===== src/rtl/voq_output_scheduler.sv =====
`default_nettype none
// ============================================================================
// Module      : voq_output_scheduler
// Description : Per-output read scheduler for the second-stage VOQ bank.
//               Each lane round-robins over its non-empty source queues,
//               issues credit-limited reads, buffers returned words in a
//               2-entry FIFO and hands them to egress via valid/ready.
// Revision    : 1.0 - initial release
// ============================================================================
module voq_output_scheduler #(
    parameter int PORT_NUB_TOTAL = 4,
    parameter int DATA_WIDTH     = 8,
    parameter int WIDTH_SEL      = $clog2(PORT_NUB_TOTAL)
) (
    input  logic                                     clk,
    input  logic                                     rst,
    input  logic [PORT_NUB_TOTAL*PORT_NUB_TOTAL-1:0] voq_empty,
    input  logic [PORT_NUB_TOTAL*DATA_WIDTH-1:0]     voq_rd_data,
    output logic [PORT_NUB_TOTAL*WIDTH_SEL-1:0]      rd_sel,
    output logic [PORT_NUB_TOTAL-1:0]                rd_en,
    output logic [PORT_NUB_TOTAL-1:0]                out_valid,
    input  logic [PORT_NUB_TOTAL-1:0]                out_ready,
    output logic [PORT_NUB_TOTAL*DATA_WIDTH-1:0]     out_data,
    output logic [PORT_NUB_TOTAL*WIDTH_SEL-1:0]      out_src,
    output logic [PORT_NUB_TOTAL*16-1:0]             pkt_cnt
);

    localparam logic [WIDTH_SEL-1:0] c_last_src = WIDTH_SEL'(PORT_NUB_TOTAL - 1);
    localparam logic [WIDTH_SEL:0]   c_n_ext    = (WIDTH_SEL + 1)'(PORT_NUB_TOTAL);

    for (genvar i = 0; i < PORT_NUB_TOTAL; i++) begin : g_lane
        logic [PORT_NUB_TOTAL-1:0] w_empty;
        logic [WIDTH_SEL-1:0]      r_ptr;
        logic [WIDTH_SEL-1:0]      r_src_d;
        logic                      r_inflight;
        logic [1:0]                r_occ;
        logic                      r_rd_idx;
        logic                      r_wr_idx;
        logic [WIDTH_SEL-1:0]      r_fifo_src  [2];
        logic [DATA_WIDTH-1:0]     r_fifo_data [2];
        logic [15:0]               r_cnt;
        logic [WIDTH_SEL-1:0]      w_grant;
        logic [WIDTH_SEL:0]        w_sum;
        logic                      w_found;
        logic                      w_pop;
        logic                      w_credit_ok;
        logic                      w_issue;

        assign w_empty = voq_empty[i*PORT_NUB_TOTAL +: PORT_NUB_TOTAL];
        assign w_pop   = (r_occ != 2'd0) & out_ready[i];

        // Round-robin search: first non-empty source starting at r_ptr
        always_comb begin
            w_found = 1'b0;
            w_grant = r_ptr;
            w_sum   = '0;
            for (int k = 0; k < PORT_NUB_TOTAL; k++) begin
                w_sum = {1'b0, r_ptr} + (WIDTH_SEL + 1)'(k);
                if (w_sum >= c_n_ext) begin
                    w_sum = w_sum - c_n_ext;
                end
                if (!w_found && !w_empty[w_sum[WIDTH_SEL-1:0]]) begin
                    w_found = 1'b1;
                    w_grant = w_sum[WIDTH_SEL-1:0];
                end
            end
        end

        // A pop this cycle frees a slot, so the credit test subtracts it.
        // occ + inflight never exceeds 2, so the 3-bit result cannot wrap.
        assign w_credit_ok = ({1'b0, r_occ} + {2'b00, r_inflight} - {2'b00, w_pop}) < 3'd2;
        assign w_issue     = w_found & w_credit_ok & ~rst;

        // Pointer advance and in-flight read tracking
        always_ff @(posedge clk or posedge rst) begin
            if (rst) begin
                r_ptr      <= '0;
                r_src_d    <= '0;
                r_inflight <= 1'b0;
            end else begin
                r_inflight <= w_issue;
                if (w_issue) begin
                    r_ptr   <= (w_grant == c_last_src) ? '0 : w_grant + WIDTH_SEL'(1);
                    r_src_d <= w_grant;
                end
            end
        end

        // Two-entry output FIFO: captures the word returned for last cycle's read
        always_ff @(posedge clk or posedge rst) begin
            if (rst) begin
                r_occ          <= 2'd0;
                r_rd_idx       <= 1'b0;
                r_wr_idx       <= 1'b0;
                r_fifo_src[0]  <= '0;
                r_fifo_src[1]  <= '0;
                r_fifo_data[0] <= '0;
                r_fifo_data[1] <= '0;
            end else begin
                if (r_inflight) begin
                    r_fifo_src[r_wr_idx]  <= r_src_d;
                    r_fifo_data[r_wr_idx] <= voq_rd_data[i*DATA_WIDTH +: DATA_WIDTH];
                    r_wr_idx              <= ~r_wr_idx;
                end
                if (w_pop) begin
                    r_rd_idx <= ~r_rd_idx;
                end
                case ({r_inflight, w_pop})
                    2'b10:   r_occ <= r_occ + 2'd1;
                    2'b01:   r_occ <= r_occ - 2'd1;
                    default: r_occ <= r_occ;
                endcase
            end
        end

        // Delivered-word counter, wraps modulo 2^16
        always_ff @(posedge clk or posedge rst) begin
            if (rst) begin
                r_cnt <= 16'd0;
            end else if (w_pop) begin
                r_cnt <= r_cnt + 16'd1;
            end
        end

        // rd_sel shows the grant while issuing, otherwise the last granted source
        assign rd_en[i]                               = w_issue;
        assign rd_sel[i*WIDTH_SEL +: WIDTH_SEL]       = w_issue ? w_grant : r_src_d;
        assign out_valid[i]                           = (r_occ != 2'd0);
        assign out_data[i*DATA_WIDTH +: DATA_WIDTH]   = r_fifo_data[r_rd_idx];
        assign out_src[i*WIDTH_SEL +: WIDTH_SEL]      = r_fifo_src[r_rd_idx];
        assign pkt_cnt[i*16 +: 16]                    = r_cnt;
    end

endmodule
`default_nettype wire

===== config.mk =====
export PLATFORM = asap7
export DESIGN_NAME = voq_output_scheduler
export DESIGN_NICKNAME = d
export VERILOG_FILES = /design/src/rtl/voq_output_scheduler.sv
export SDC_FILE = /design/constraint.sdc
export NUM_CORES = 1
export LEC_CHECK = 0
export ABC_AREA = 1
export BUFFER_PORTS_ARGS = -buffer_cell BUFx2_ASAP7_75t_R
export CAP_MARGIN = 10
export CORE_ASPECT_RATIO = 0.8
export CORE_MARGIN = 1.2
export CORE_UTILIZATION = 50
export CORNER = TC
export DETAILED_ROUTE_END_ITERATION = 10
export PLACE_DENSITY = 0.76
export SYNTH_ARGS = -nofsm -noshare
export SYNTH_HDL_FRONTEND = slang
export SYNTH_SLANG_ARGS = --single-unit

===== constraint.sdc =====
# times in ps, capacitances in fF
create_clock -name clk -period 2790 [get_ports clk]
set_input_delay 837 -clock clk [delete_from_list [all_inputs] [get_ports clk]]
set_output_delay 837 -clock clk [all_outputs]
set_load 2 [all_outputs]

==> impl_metrics.py, run 1 <==
metrics = {
    "status": {
        "status": "finished, final reports clean",
    },
    "floorplan": {
        "num_rows": 58,
        "core_area_sq_um": 312,
        "io_pins": 174,
        "die_w_microns": 22.4,
        "die_h_microns": 18.4,
        "die_area_sq_um": 411,
        "start_util_pct": 51.2,
    },
    "setup_path": {
        "start_kind": "primary input",
        "worst-path-buf-inv": 3,
        "path_max_fanout": 63,
        "crit_chain": "BUFx2 -> INVx4 -> OAI21x1 -> AOI21x1 -> NAND2x2 -> AND2x2 -> AO21x1 -> BUFx2",
        "critPathTopFamily": "buffers and inverters",
        "crit_type": "primary input to primary output",
        "crit_path_frequent_cell": "BUFx2",
        "cp.required_ps": 1953,
        "path_depth": 8,
        "r2r_cells": 10,
        "worstPathArrival_ps": 1093,
        "max_stage_delay_ps": 62,
        "slowest_stage": "INVx4",
        "worstSetupEndpointType": "primary output",
    },
    "clocking": {
        "hold_buffers": 0,
        "cts_buffers": 17,
        "ctsLongestPathBuffers": 2,
        "cts_setup_buffers": 0,
        "cts_tree": "built",
        "clk_pin_slew_ps": 18,
        "cts_resized": 0,
        "cts.sinks": 180,
        "htree_levels": 4,
        "cts_root_buf": "BUFx4",
        "clkLatencyLatePin_ps": 88,
    },
    "hold_path": {
        "hold_depth": 1,
        "hold_path_class": "flop to flop",
    },
    "place": {
        "io_buffers": 173,
        "pre_cts_slack_ps": 862,
        "place.gp.congestion": 0.567,
        "hpwl_microns": 2160,
    },
    "cells_and_area": {
        "nets": 1513,
        "fillers": 1691,
        "areaGrowthSynthToFinish_pct": 15.8,
        "antennaDiodeCount": 0,
        "layout-drive-gt1-share_pct": 30.4,
    },
    "power": {
        "p_sw_share_pct": 43.7,
        "intPower_uw": 279,
        "power_frac_seq_pct": 33.0,
        "total_power_uw": 496,
        "vdd_ir_drop_max_mv": 0.746,
        "leakagePower_nw": 125,
        "p_comb_share_pct": 54.8,
        "switching_power_uw": 217,
        "power_density_mw_per_mm2": 2680,
        "pwr-share-clk_pct": 12.3,
    },
    "sta": {
        "finalHoldViolations": 0,
        "setup_slack_ps": 860,
        "rsz0062_at_grt": "no",
        "timing.setup.tns_ps": 0,
        "whs_ps": 58.6,
        "period_share_pct": 69.2,
        "slew_headroom_pct": 26.8,
        "fin_skew_ps": 6.75,
        "worstMarginPinSlew_ps": 234,
        "finalCriticalPeriod_ps": 1930,
        "finalSetupViolCount": 0,
        "maxSlewViolCount": 0,
        "max_freq_ghz": 0.518,
    },
    "global_routing": {
        "busiest_layer": "M2",
        "grt_use_m2_pct": 21.0,
        "m4_usage_pct": 2.67,
        "grt_pass1_wl_microns": 4700,
        "grt_usage_pct": 8.52,
        "globalRoutem3Util_pct": 16.1,
        "grt_pass1_vias": 9505,
        "overflow": 0,
        "grt_max_degree": 120,
    },
    "drt": {
        "drt_iter0_markers": 210,
        "vias": 10300,
        "wl_microns": 2840,
        "avgViaCountPerCell": 6.47,
        "wl_m2_microns": 1170,
        "route.m3.wl_microns": 1350,
        "wl_per_cell_microns": 1.79,
        "ant_nets": 0,
        "dr_wl_m4_microns": 224,
        "post-route-drc-count": 0,
        "drt_first_pass_iters": 3,
    },
    "synthesis": {
        "synth_top_area_share_pct": 42.7,
        "synthCells": 1126,
        "syn_area_per_cell_sq_um": 0.142,
        "synth.distinct_cells": 33,
        "synth.most_common_cell": "DFFASRHQNx1",
        "synth_seq_cells": 180,
        "synthTopCellsByArea": "DFFASRHQNx1 43%, NAND2x1 7.6%, XOR2x2 7.3%",
        "synthesis.area_sq_um": 160,
        "ys_warn_count": 1,
        "ys.flop_type": "DFFASRHQNx1",
        "async_flop_share_pct": 100,
        "synth_top_cell_by_area": "DFFASRHQNx1",
        "ys_seq_area_share_pct": 42.7,
        "yosys-top-cells-count": "180 x DFFASRHQNx1, 159 x INVx1, 139 x NAND2x1",
    },
    "run": {
        "maxCapViolations": 0,
    },
}
==> cells in the final DEF, fill, tap and decap left out, drive strengths merged, types with 6 or more instances in the layout <==
master	n
OR2	8
OAI21	64
NAND2	159
XOR2	76
TIEHI	180
AOI21	37
OA21	78
AND3	17
BUF	195
OR3	10
NOR3	6
NOR2	124
DFFASRHQN	180
AO21	69
OR4	9
AND2	37
NAND3	24
XNOR2	8
INV	178
==> cell type report <==
cell class              count  area, sq um  share of cell area [%]
clock buffers              21         3.79                    2.05
clock inverters            11         1.76                   0.955
inverters                 170         7.68                    4.16
multi-input cells         736         79.3                    42.9
flip-flops and latches    180         68.2                    36.9
well taps                 116         3.38                    1.83
tie cells                 180         7.87                    4.26
repair buffers            174         12.8                    6.90
==> power by group through the flow <==
stage	clock, mW	combinational [mW]	sequential [mW]
6_report	0.0608	0.272	0.164
5_1_grt	0.0640	0.287	0.167
4_1_cts	0.0617	0.274	0.164
3_5_place_dp	0	0.273	0.166
3_3_place_gp	0	0.271	0.165
2_1_floorplan	0	0.249	0.150
==> state kept, by name (all words and copies together), names as in the netlist <==
signal,flops
g_lane.r_inflight,4
g_lane.r_cnt,64
g_lane.r_fifo_src,16
g_lane.r_src_d,8
g_lane.r_fifo_data,64
g_lane.r_occ,8
g_lane.r_ptr,8
g_lane.r_wr_idx,4
g_lane.r_rd_idx,4
==> metal layers <==
layer	vias to the layer above	share of wire, %
M1	4004	-
M2	5688	41
M3	466	48
M4	119	7.9
M5	0	3.1
M6	0	0
M7	-	0
==> final timing paths <==
| kind | startpoint | slack (ps) | endpoint |
|---|---|---|---|
| setup / recovery | rst | 860 | rd_sel[3] |
| hold / removal | g_lane[3].r_cnt[6]$_DFFE_PP0P_ | 59 | g_lane[3].r_cnt[6]$_DFFE_PP0P_ |
| setup reg to reg | g_lane[2].r_ptr[0]$_DFFE_PP0P_ | 2401 | g_lane[2].r_ptr[1]$_DFFE_PP0P_ |
| hold reg to reg | g_lane[3].r_cnt[6]$_DFFE_PP0P_ | 59 | g_lane[3].r_cnt[6]$_DFFE_PP0P_ |
| max in group asynchronous | rst | 1826 | g_lane[3].r_cnt[14]$_DFFE_PP0P_ |
| min in group asynchronous | rst | 791 | g_lane[2].r_ptr[1]$_DFFE_PP0P_ |
==> logic make-up (layout without fill, tap and decap cells) <==
kind of cell    count (synthesis)  in the layout  synth area share (%)
compound gates                251            251                  16.5
other cells                     1            180                0.0274
simple gates                  401            401                  24.7
xor+xnor                       84             84                  8.47
flops                         180            180                  42.7
buf+inv                       209            376                  7.55
==> stage by stage <==
| step | cell area, sq um | utilization, % | instances |
|---|---|---|---|
| global placement | 179 | 57.4 | 1556 |
| global route | 185 | 59.2 | 1588 |
| detailed placement | 179 | 57.4 | 1556 |
| finish | 185 | 59.2 | 1588 |
| floorplan | 167 | - | 1305 |
| CTS | 185 | 59.2 | 1588 |
(Power assumes the default switching activity.)
==> inputs of run 2 (changes only) <==
==> constraint.sdc (replaced) <==
# times in ps, capacitances in fF
create_clock -name clk -period 2020 [get_ports clk]
set_input_delay 606 -clock clk [delete_from_list [all_inputs] [get_ports clk]]
set_output_delay 606 -clock clk [all_outputs]
set_load 2 [all_outputs]
==> impl_metrics.py, run 2 (synthesis results as in run 1) <==
metrics = {
    "drt": {
        "vias": 10300,
        "wl_microns": 2860,
        "wl_per_cell_microns": 1.80,
        "drt_iter0_markers": 189,
        "dr_wl_m4_microns": 239,
        "wl_m2_microns": 1170,
        "ant_nets": 0,
        "avgViaCountPerCell": 6.49,
        "drt_first_pass_iters": 4,
        "post-route-drc-count": 0,
        "route.m3.wl_microns": 1350,
    },
    "global_routing": {
        "grt_max_degree": 120,
        "grt_pass1_vias": 9571,
        "grt_pass1_wl_microns": 4720,
        "grt_usage_pct": 8.57,
        "overflow": 0,
    },
    "hold_path": {
        "hold_path_class": "flop to flop",
    },
    "clocking": {
        "clk_pin_slew_ps": 18,
        "cts_tree": "built",
        "cts_setup_buffers": 0,
        "cts_root_buf": "BUFx4",
        "hold_buffers": 0,
        "clkLatencyLatePin_ps": 87,
        "ctsLongestPathBuffers": 2,
        "cts_buffers": 17,
        "htree_levels": 4,
        "cts_resized": 0,
        "cts.sinks": 180,
    },
    "power": {
        "switching_power_uw": 300,
        "p_comb_share_pct": 54.9,
        "leakagePower_nw": 126,
        "pwr-share-clk_pct": 12.1,
        "power_frac_seq_pct": 33.0,
        "intPower_uw": 385,
        "power_density_mw_per_mm2": 3700,
        "p_sw_share_pct": 43.8,
        "vdd_ir_drop_max_mv": 0.959,
    },
    "setup_path": {
        "crit_type": "primary input to primary output",
        "setup.worst_path.end": "rd_sel[3]",
        "slowest_stage": "INVx4",
        "r2r-start": "g_lane[2].r_ptr[0]$_DFFE_PP0P_",
        "max_stage_delay_ps": 62,
        "r2r_slack_ps": 1634,
        "cp.required_ps": 1414,
        "r2r_cells": 10,
        "path_max_fanout": 63,
        "start_kind": "primary input",
        "worstSetupEndpointType": "primary output",
        "crit_path_start": "rst",
        "crit_path_frequent_cell": "BUFx2",
        "worstPathArrival_ps": 864,
        "timing.rr.end": "g_lane[2].r_ptr[1]$_DFFE_PP0P_",
        "crit_chain": "BUFx2 -> INVx4 -> OAI21x1 -> AOI21x1 -> NAND2x2 -> AND2x2 -> AO21x1 -> BUFx2",
    },
    "place": {
        "io_buffers": 173,
        "pre_cts_slack_ps": 555,
        "place.gp.congestion": 0.564,
        "hpwl_microns": 2180,
    },
    "floorplan": {
        "start_util_pct": 51.2,
        "num_rows": 58,
        "die_area_sq_um": 411,
        "core_area_sq_um": 312,
        "die_w_microns": 22.4,
        "io_pins": 174,
        "die_h_microns": 18.4,
    },
    "sta": {
        "finalHoldViolations": 0,
        "maxSlewViolCount": 0,
        "max_freq_ghz": 0.680,
        "finalSetupViolCount": 0,
        "finalCriticalPeriod_ps": 1470,
        "period_share_pct": 72.8,
        "slew_headroom_pct": 37.6,
        "timing.setup.tns_ps": 0,
        "rsz0062_at_grt": "no",
        "worstMarginPinSlew_ps": 200,
        "setup_slack_ps": 550,
        "fin_skew_ps": 5.93,
    },
    "cells_and_area": {
        "nets": 1514,
        "layout_common_cells": "180 x DFFASRHQNx1, 180 x TIEHIx1, 174 x BUFx2",
        "fin_util_pct": 59.3,
        "areaGrowthSynthToFinish_pct": 15.8,
        "largest_registers": "g_lane.r_cnt x64, g_lane.r_fifo_data x64, g_lane.r_fifo_src x16",
        "antennaDiodeCount": 0,
        "layout-drive-gt1-share_pct": 30.4,
        "fillers": 1693,
    },
    "status": {
        "status": "finished, final reports clean",
    },
    "run": {
        "maxCapViolations": 0,
    },
}
-- run 2: cell count changes in the layout (fill, tap and decap cells not counted), sizes merged --
cell and delta:
INV +2, CKINVDC -1, BUF -1
-- run 2: power by group through the flow --
stage / Combinational, mW / Clock, mW / Sequential (mW)
detailed placement: 0.377 / 0 / 0.229
floorplan: 0.344 / 0 / 0.208
global route: 0.396 / 0.0872 / 0.230
CTS: 0.378 / 0.0842 / 0.227
finish: 0.375 / 0.0831 / 0.226
global placement: 0.374 / 0 / 0.228
-- run 2: worst max-delay path: cells and delay by family --
kind,cells,cell delay (ps)
compound gates,3,79
buf+inv,3,111
simple gates,2,45
-- run 2: layout make-up --
type / count / area [sq um] / area share [%]
tie: 180 / 7.87 / 4.26
sequential: 180 / 68.2 / 36.9
clock inverter: 12 / 1.62 / 0.875
clock buffer: 19 / 3.65 / 1.97
tap: 116 / 3.38 / 1.83
inverter: 170 / 7.68 / 4.15
multi-input combinational: 736 / 79.3 / 42.9
timing repair buffer: 175 / 13.2 / 7.13
-- run 2: metrics by stage --
stage | power (mW) | std cells | instance area, sq um | hold WS, ps
final | 0.685 | 1588 | 185 | 58.2
after floorplan | 0.552 | 1305 | 167 | 56.5
after detailed placement | 0.606 | 1556 | 179 | 59.1
after CTS | 0.689 | 1587 | 184 | 58.7
after global routing | 0.714 | 1588 | 185 | 61.2
after global placement | 0.602 | 1556 | 179 | 57.7
-- run 2: how the worst min path moves through the flow --
| stage | cells after the start | end | startpoint | slack (ps) |
|---|---|---|---|---|
| CTS | 1 | g_lane[3].r_cnt[6]$_DFFE_PP0P_ | g_lane[3].r_cnt[6]$_DFFE_PP0P_ | 59 |
| detailed placement | 1 | g_lane[3].r_cnt[6]$_DFFE_PP0P_ | g_lane[3].r_cnt[6]$_DFFE_PP0P_ | 59 |
| finish | 1 | g_lane[3].r_cnt[6]$_DFFE_PP0P_ | g_lane[3].r_cnt[6]$_DFFE_PP0P_ | 58 |
| global route | 1 | g_lane[3].r_cnt[6]$_DFFE_PP0P_ | g_lane[3].r_cnt[6]$_DFFE_PP0P_ | 61 |
| global placement | 1 | g_lane[3].r_cnt[6]$_DFFE_PP0P_ | g_lane[3].r_cnt[6]$_DFFE_PP0P_ | 58 |
| floorplan | 1 | g_lane[3].r_cnt[6]$_DFFE_PP0P_ | g_lane[3].r_cnt[6]$_DFFE_PP0P_ | 56 |
-- run 2: per-layer routing --
layer  global-route usage (%)  share of wire (%)
M2                       21.3                 41
M3                       16.0                 47
M4                       2.67                8.4
M5                       2.24                3.3
M6                          0                  0
M7                          0                  0
==> inputs of run 3 (changes only) <==
==> constraint.sdc (replaced) <==
# times in ps, capacitances in fF
create_clock -name clk -period 1500 [get_ports clk]
set_input_delay 450 -clock clk [delete_from_list [all_inputs] [get_ports clk]]
set_output_delay 450 -clock clk [all_outputs]
set_load 2 [all_outputs]
==> impl_metrics.py, run 3 (synthesis results as in run 1) <==
metrics = {
    "status": {
        "status": "finished, final reports clean",
    },
    "place": {
        "io_buffers": 173,
        "pre_cts_slack_ps": 347,
        "hpwl_microns": 2140,
        "dpl_cell_area_sq_um": 179,
        "place.gp.congestion": 0.543,
    },
    "drt": {
        "ant_nets": 0,
        "drt_iter0_markers": 208,
        "avgViaCountPerCell": 6.45,
        "wl_microns": 2790,
        "wl_per_cell_microns": 1.75,
        "drt_first_pass_iters": 4,
        "post-route-drc-count": 0,
        "vias": 10200,
    },
    "clocking": {
        "cts_root_buf": "BUFx4",
        "cts.sinks": 180,
        "cts_resized": 0,
        "clkLatencyLatePin_ps": 85,
        "cts_setup_buffers": 0,
        "cts_buffers": 17,
        "hold_buffers": 0,
        "cts_tree": "built",
        "htree_levels": 4,
        "ctsLongestPathBuffers": 2,
        "clk_pin_slew_ps": 18,
    },
    "sta": {
        "worstMarginPinSlew_ps": 232,
        "max_freq_ghz": 0.854,
        "rsz0062_at_grt": "no",
        "finalHoldViolations": 0,
        "finalSetupViolCount": 0,
        "timing.setup.tns_ps": 0,
        "whs_ps": 59.0,
        "fin_skew_ps": 5.71,
        "setup_slack_ps": 329,
        "period_share_pct": 78.0,
        "maxSlewViolCount": 0,
        "finalCriticalPeriod_ps": 1171,
        "slew_headroom_pct": 27.6,
    },
    "floorplan": {
        "num_rows": 58,
        "io_pins": 174,
        "core_area_sq_um": 312,
        "die_area_sq_um": 411,
        "start_util_pct": 51.2,
        "die_w_microns": 22.4,
        "die_h_microns": 18.4,
    },
    "setup_path": {
        "worstSetupEndpointType": "primary output",
        "crit_path_start": "rst",
        "crit_type": "primary input to primary output",
        "path_max_fanout": 72,
        "max_stage_delay_ps": 46,
        "worstPathArrival_ps": 721,
        "critPathTopFamily": "buffers and inverters",
        "worst-path-buf-inv": 3,
        "r2r-start": "g_lane[0].r_ptr[0]$_DFFE_PP0P_",
        "start_kind": "primary input",
        "cp.required_ps": 1050,
        "crit_chain": "BUFx2 -> INVx5 -> OAI21x1 -> AOI21x1 -> NAND2x2 -> AND2x2 -> AO21x1 -> BUFx2",
        "crit_path_frequent_cell": "BUFx2",
        "slowest_stage": "INVx5",
    },
    "cells_and_area": {
        "areaGrowthSynthToFinish_pct": 16.0,
        "antennaDiodeCount": 0,
        "largest_registers": "g_lane.r_cnt x64, g_lane.r_fifo_data x64, g_lane.r_fifo_src x16",
        "final_cell_area_sq_um": 185,
        "fin_util_pct": 59.3,
        "layout_common_cells": "180 x DFFASRHQNx1, 180 x TIEHIx1, 174 x BUFx2",
        "layout-drive-gt1-share_pct": 30.5,
        "nets": 1514,
    },
    "hold_path": {
        "worstHoldStart": "g_lane[3].r_cnt[6]$_DFFE_PP0P_",
        "hold_path_class": "flop to flop",
    },
    "global_routing": {
        "grt_usage_pct": 8.33,
        "overflow": 0,
        "grt_max_degree": 73,
        "grt_pass1_wl_microns": 4640,
        "grt_pass1_vias": 9565,
    },
    "power": {
        "power_density_mw_per_mm2": 4990,
        "leakagePower_nw": 125,
        "vdd_ir_drop_max_mv": 1.46,
    },
    "run": {
        "maxCapViolations": 0,
    },
}
==> run 3: per-stage QoR <==
| stage | power (mW) | instances |
|---|---|---|
| 4_1_cts | 0.932 | 1589 |
| 5_1_grt | 0.965 | 1589 |
| 2_1_floorplan | 0.742 | 1305 |
| 3_5_place_dp | 0.816 | 1557 |
| 3_3_place_gp | 0.811 | 1557 |
| 6_report | 0.924 | 1589 |
==> run 3: layout make-up <==
class	count	area [sq um]
fillers	1648	127
multi-input cells	736	79.3
flip-flops and latches	180	68.2
repair buffers	175	12.8
tie cells	180	7.87
inverters	170	7.70
clock buffers	21	3.99
well taps	116	3.38
clock inverters	11	1.92
==> run 3: routing by layer <==
metal  GRT usage (%)  wire, microns  vias to the layer above
M2              19.2           1090                     5670
M6                 0              0                        0
M3              16.5           1380                      438
M5              2.38            100                        0
M1                 -              -                     4008
M7                 0              0                        -
M4              2.79            214                      132
==> run 3: power breakdown <==
part | internal (mW) | switching (mW) | total (mW)
Clock | 0.0587 | 0.0572 | 0.116
Combinational | 0.234 | 0.270 | 0.504
Sequential | 0.228 | 0.0759 | 0.304
Total | 0.522 | 0.403 | 0.924
==> run 3: worst paths after layout <==
check                                                  to  slack [ps]  depth (start not counted)
setup / recovery                                rd_sel[3]         329                          8
hold / removal             g_lane[3].r_cnt[6]$_DFFE_PP0P_          59                          1
setup reg to reg           g_lane[0].r_ptr[1]$_DFFE_PP0P_        1109                         10
hold reg to reg            g_lane[3].r_cnt[6]$_DFFE_PP0P_          59                          1
max in group asynchronous  g_lane[1].r_ptr[0]$_DFFE_PP0P_         929                          3
min in group asynchronous  g_lane[3].r_cnt[0]$_DFFE_PP0P_         391                          2
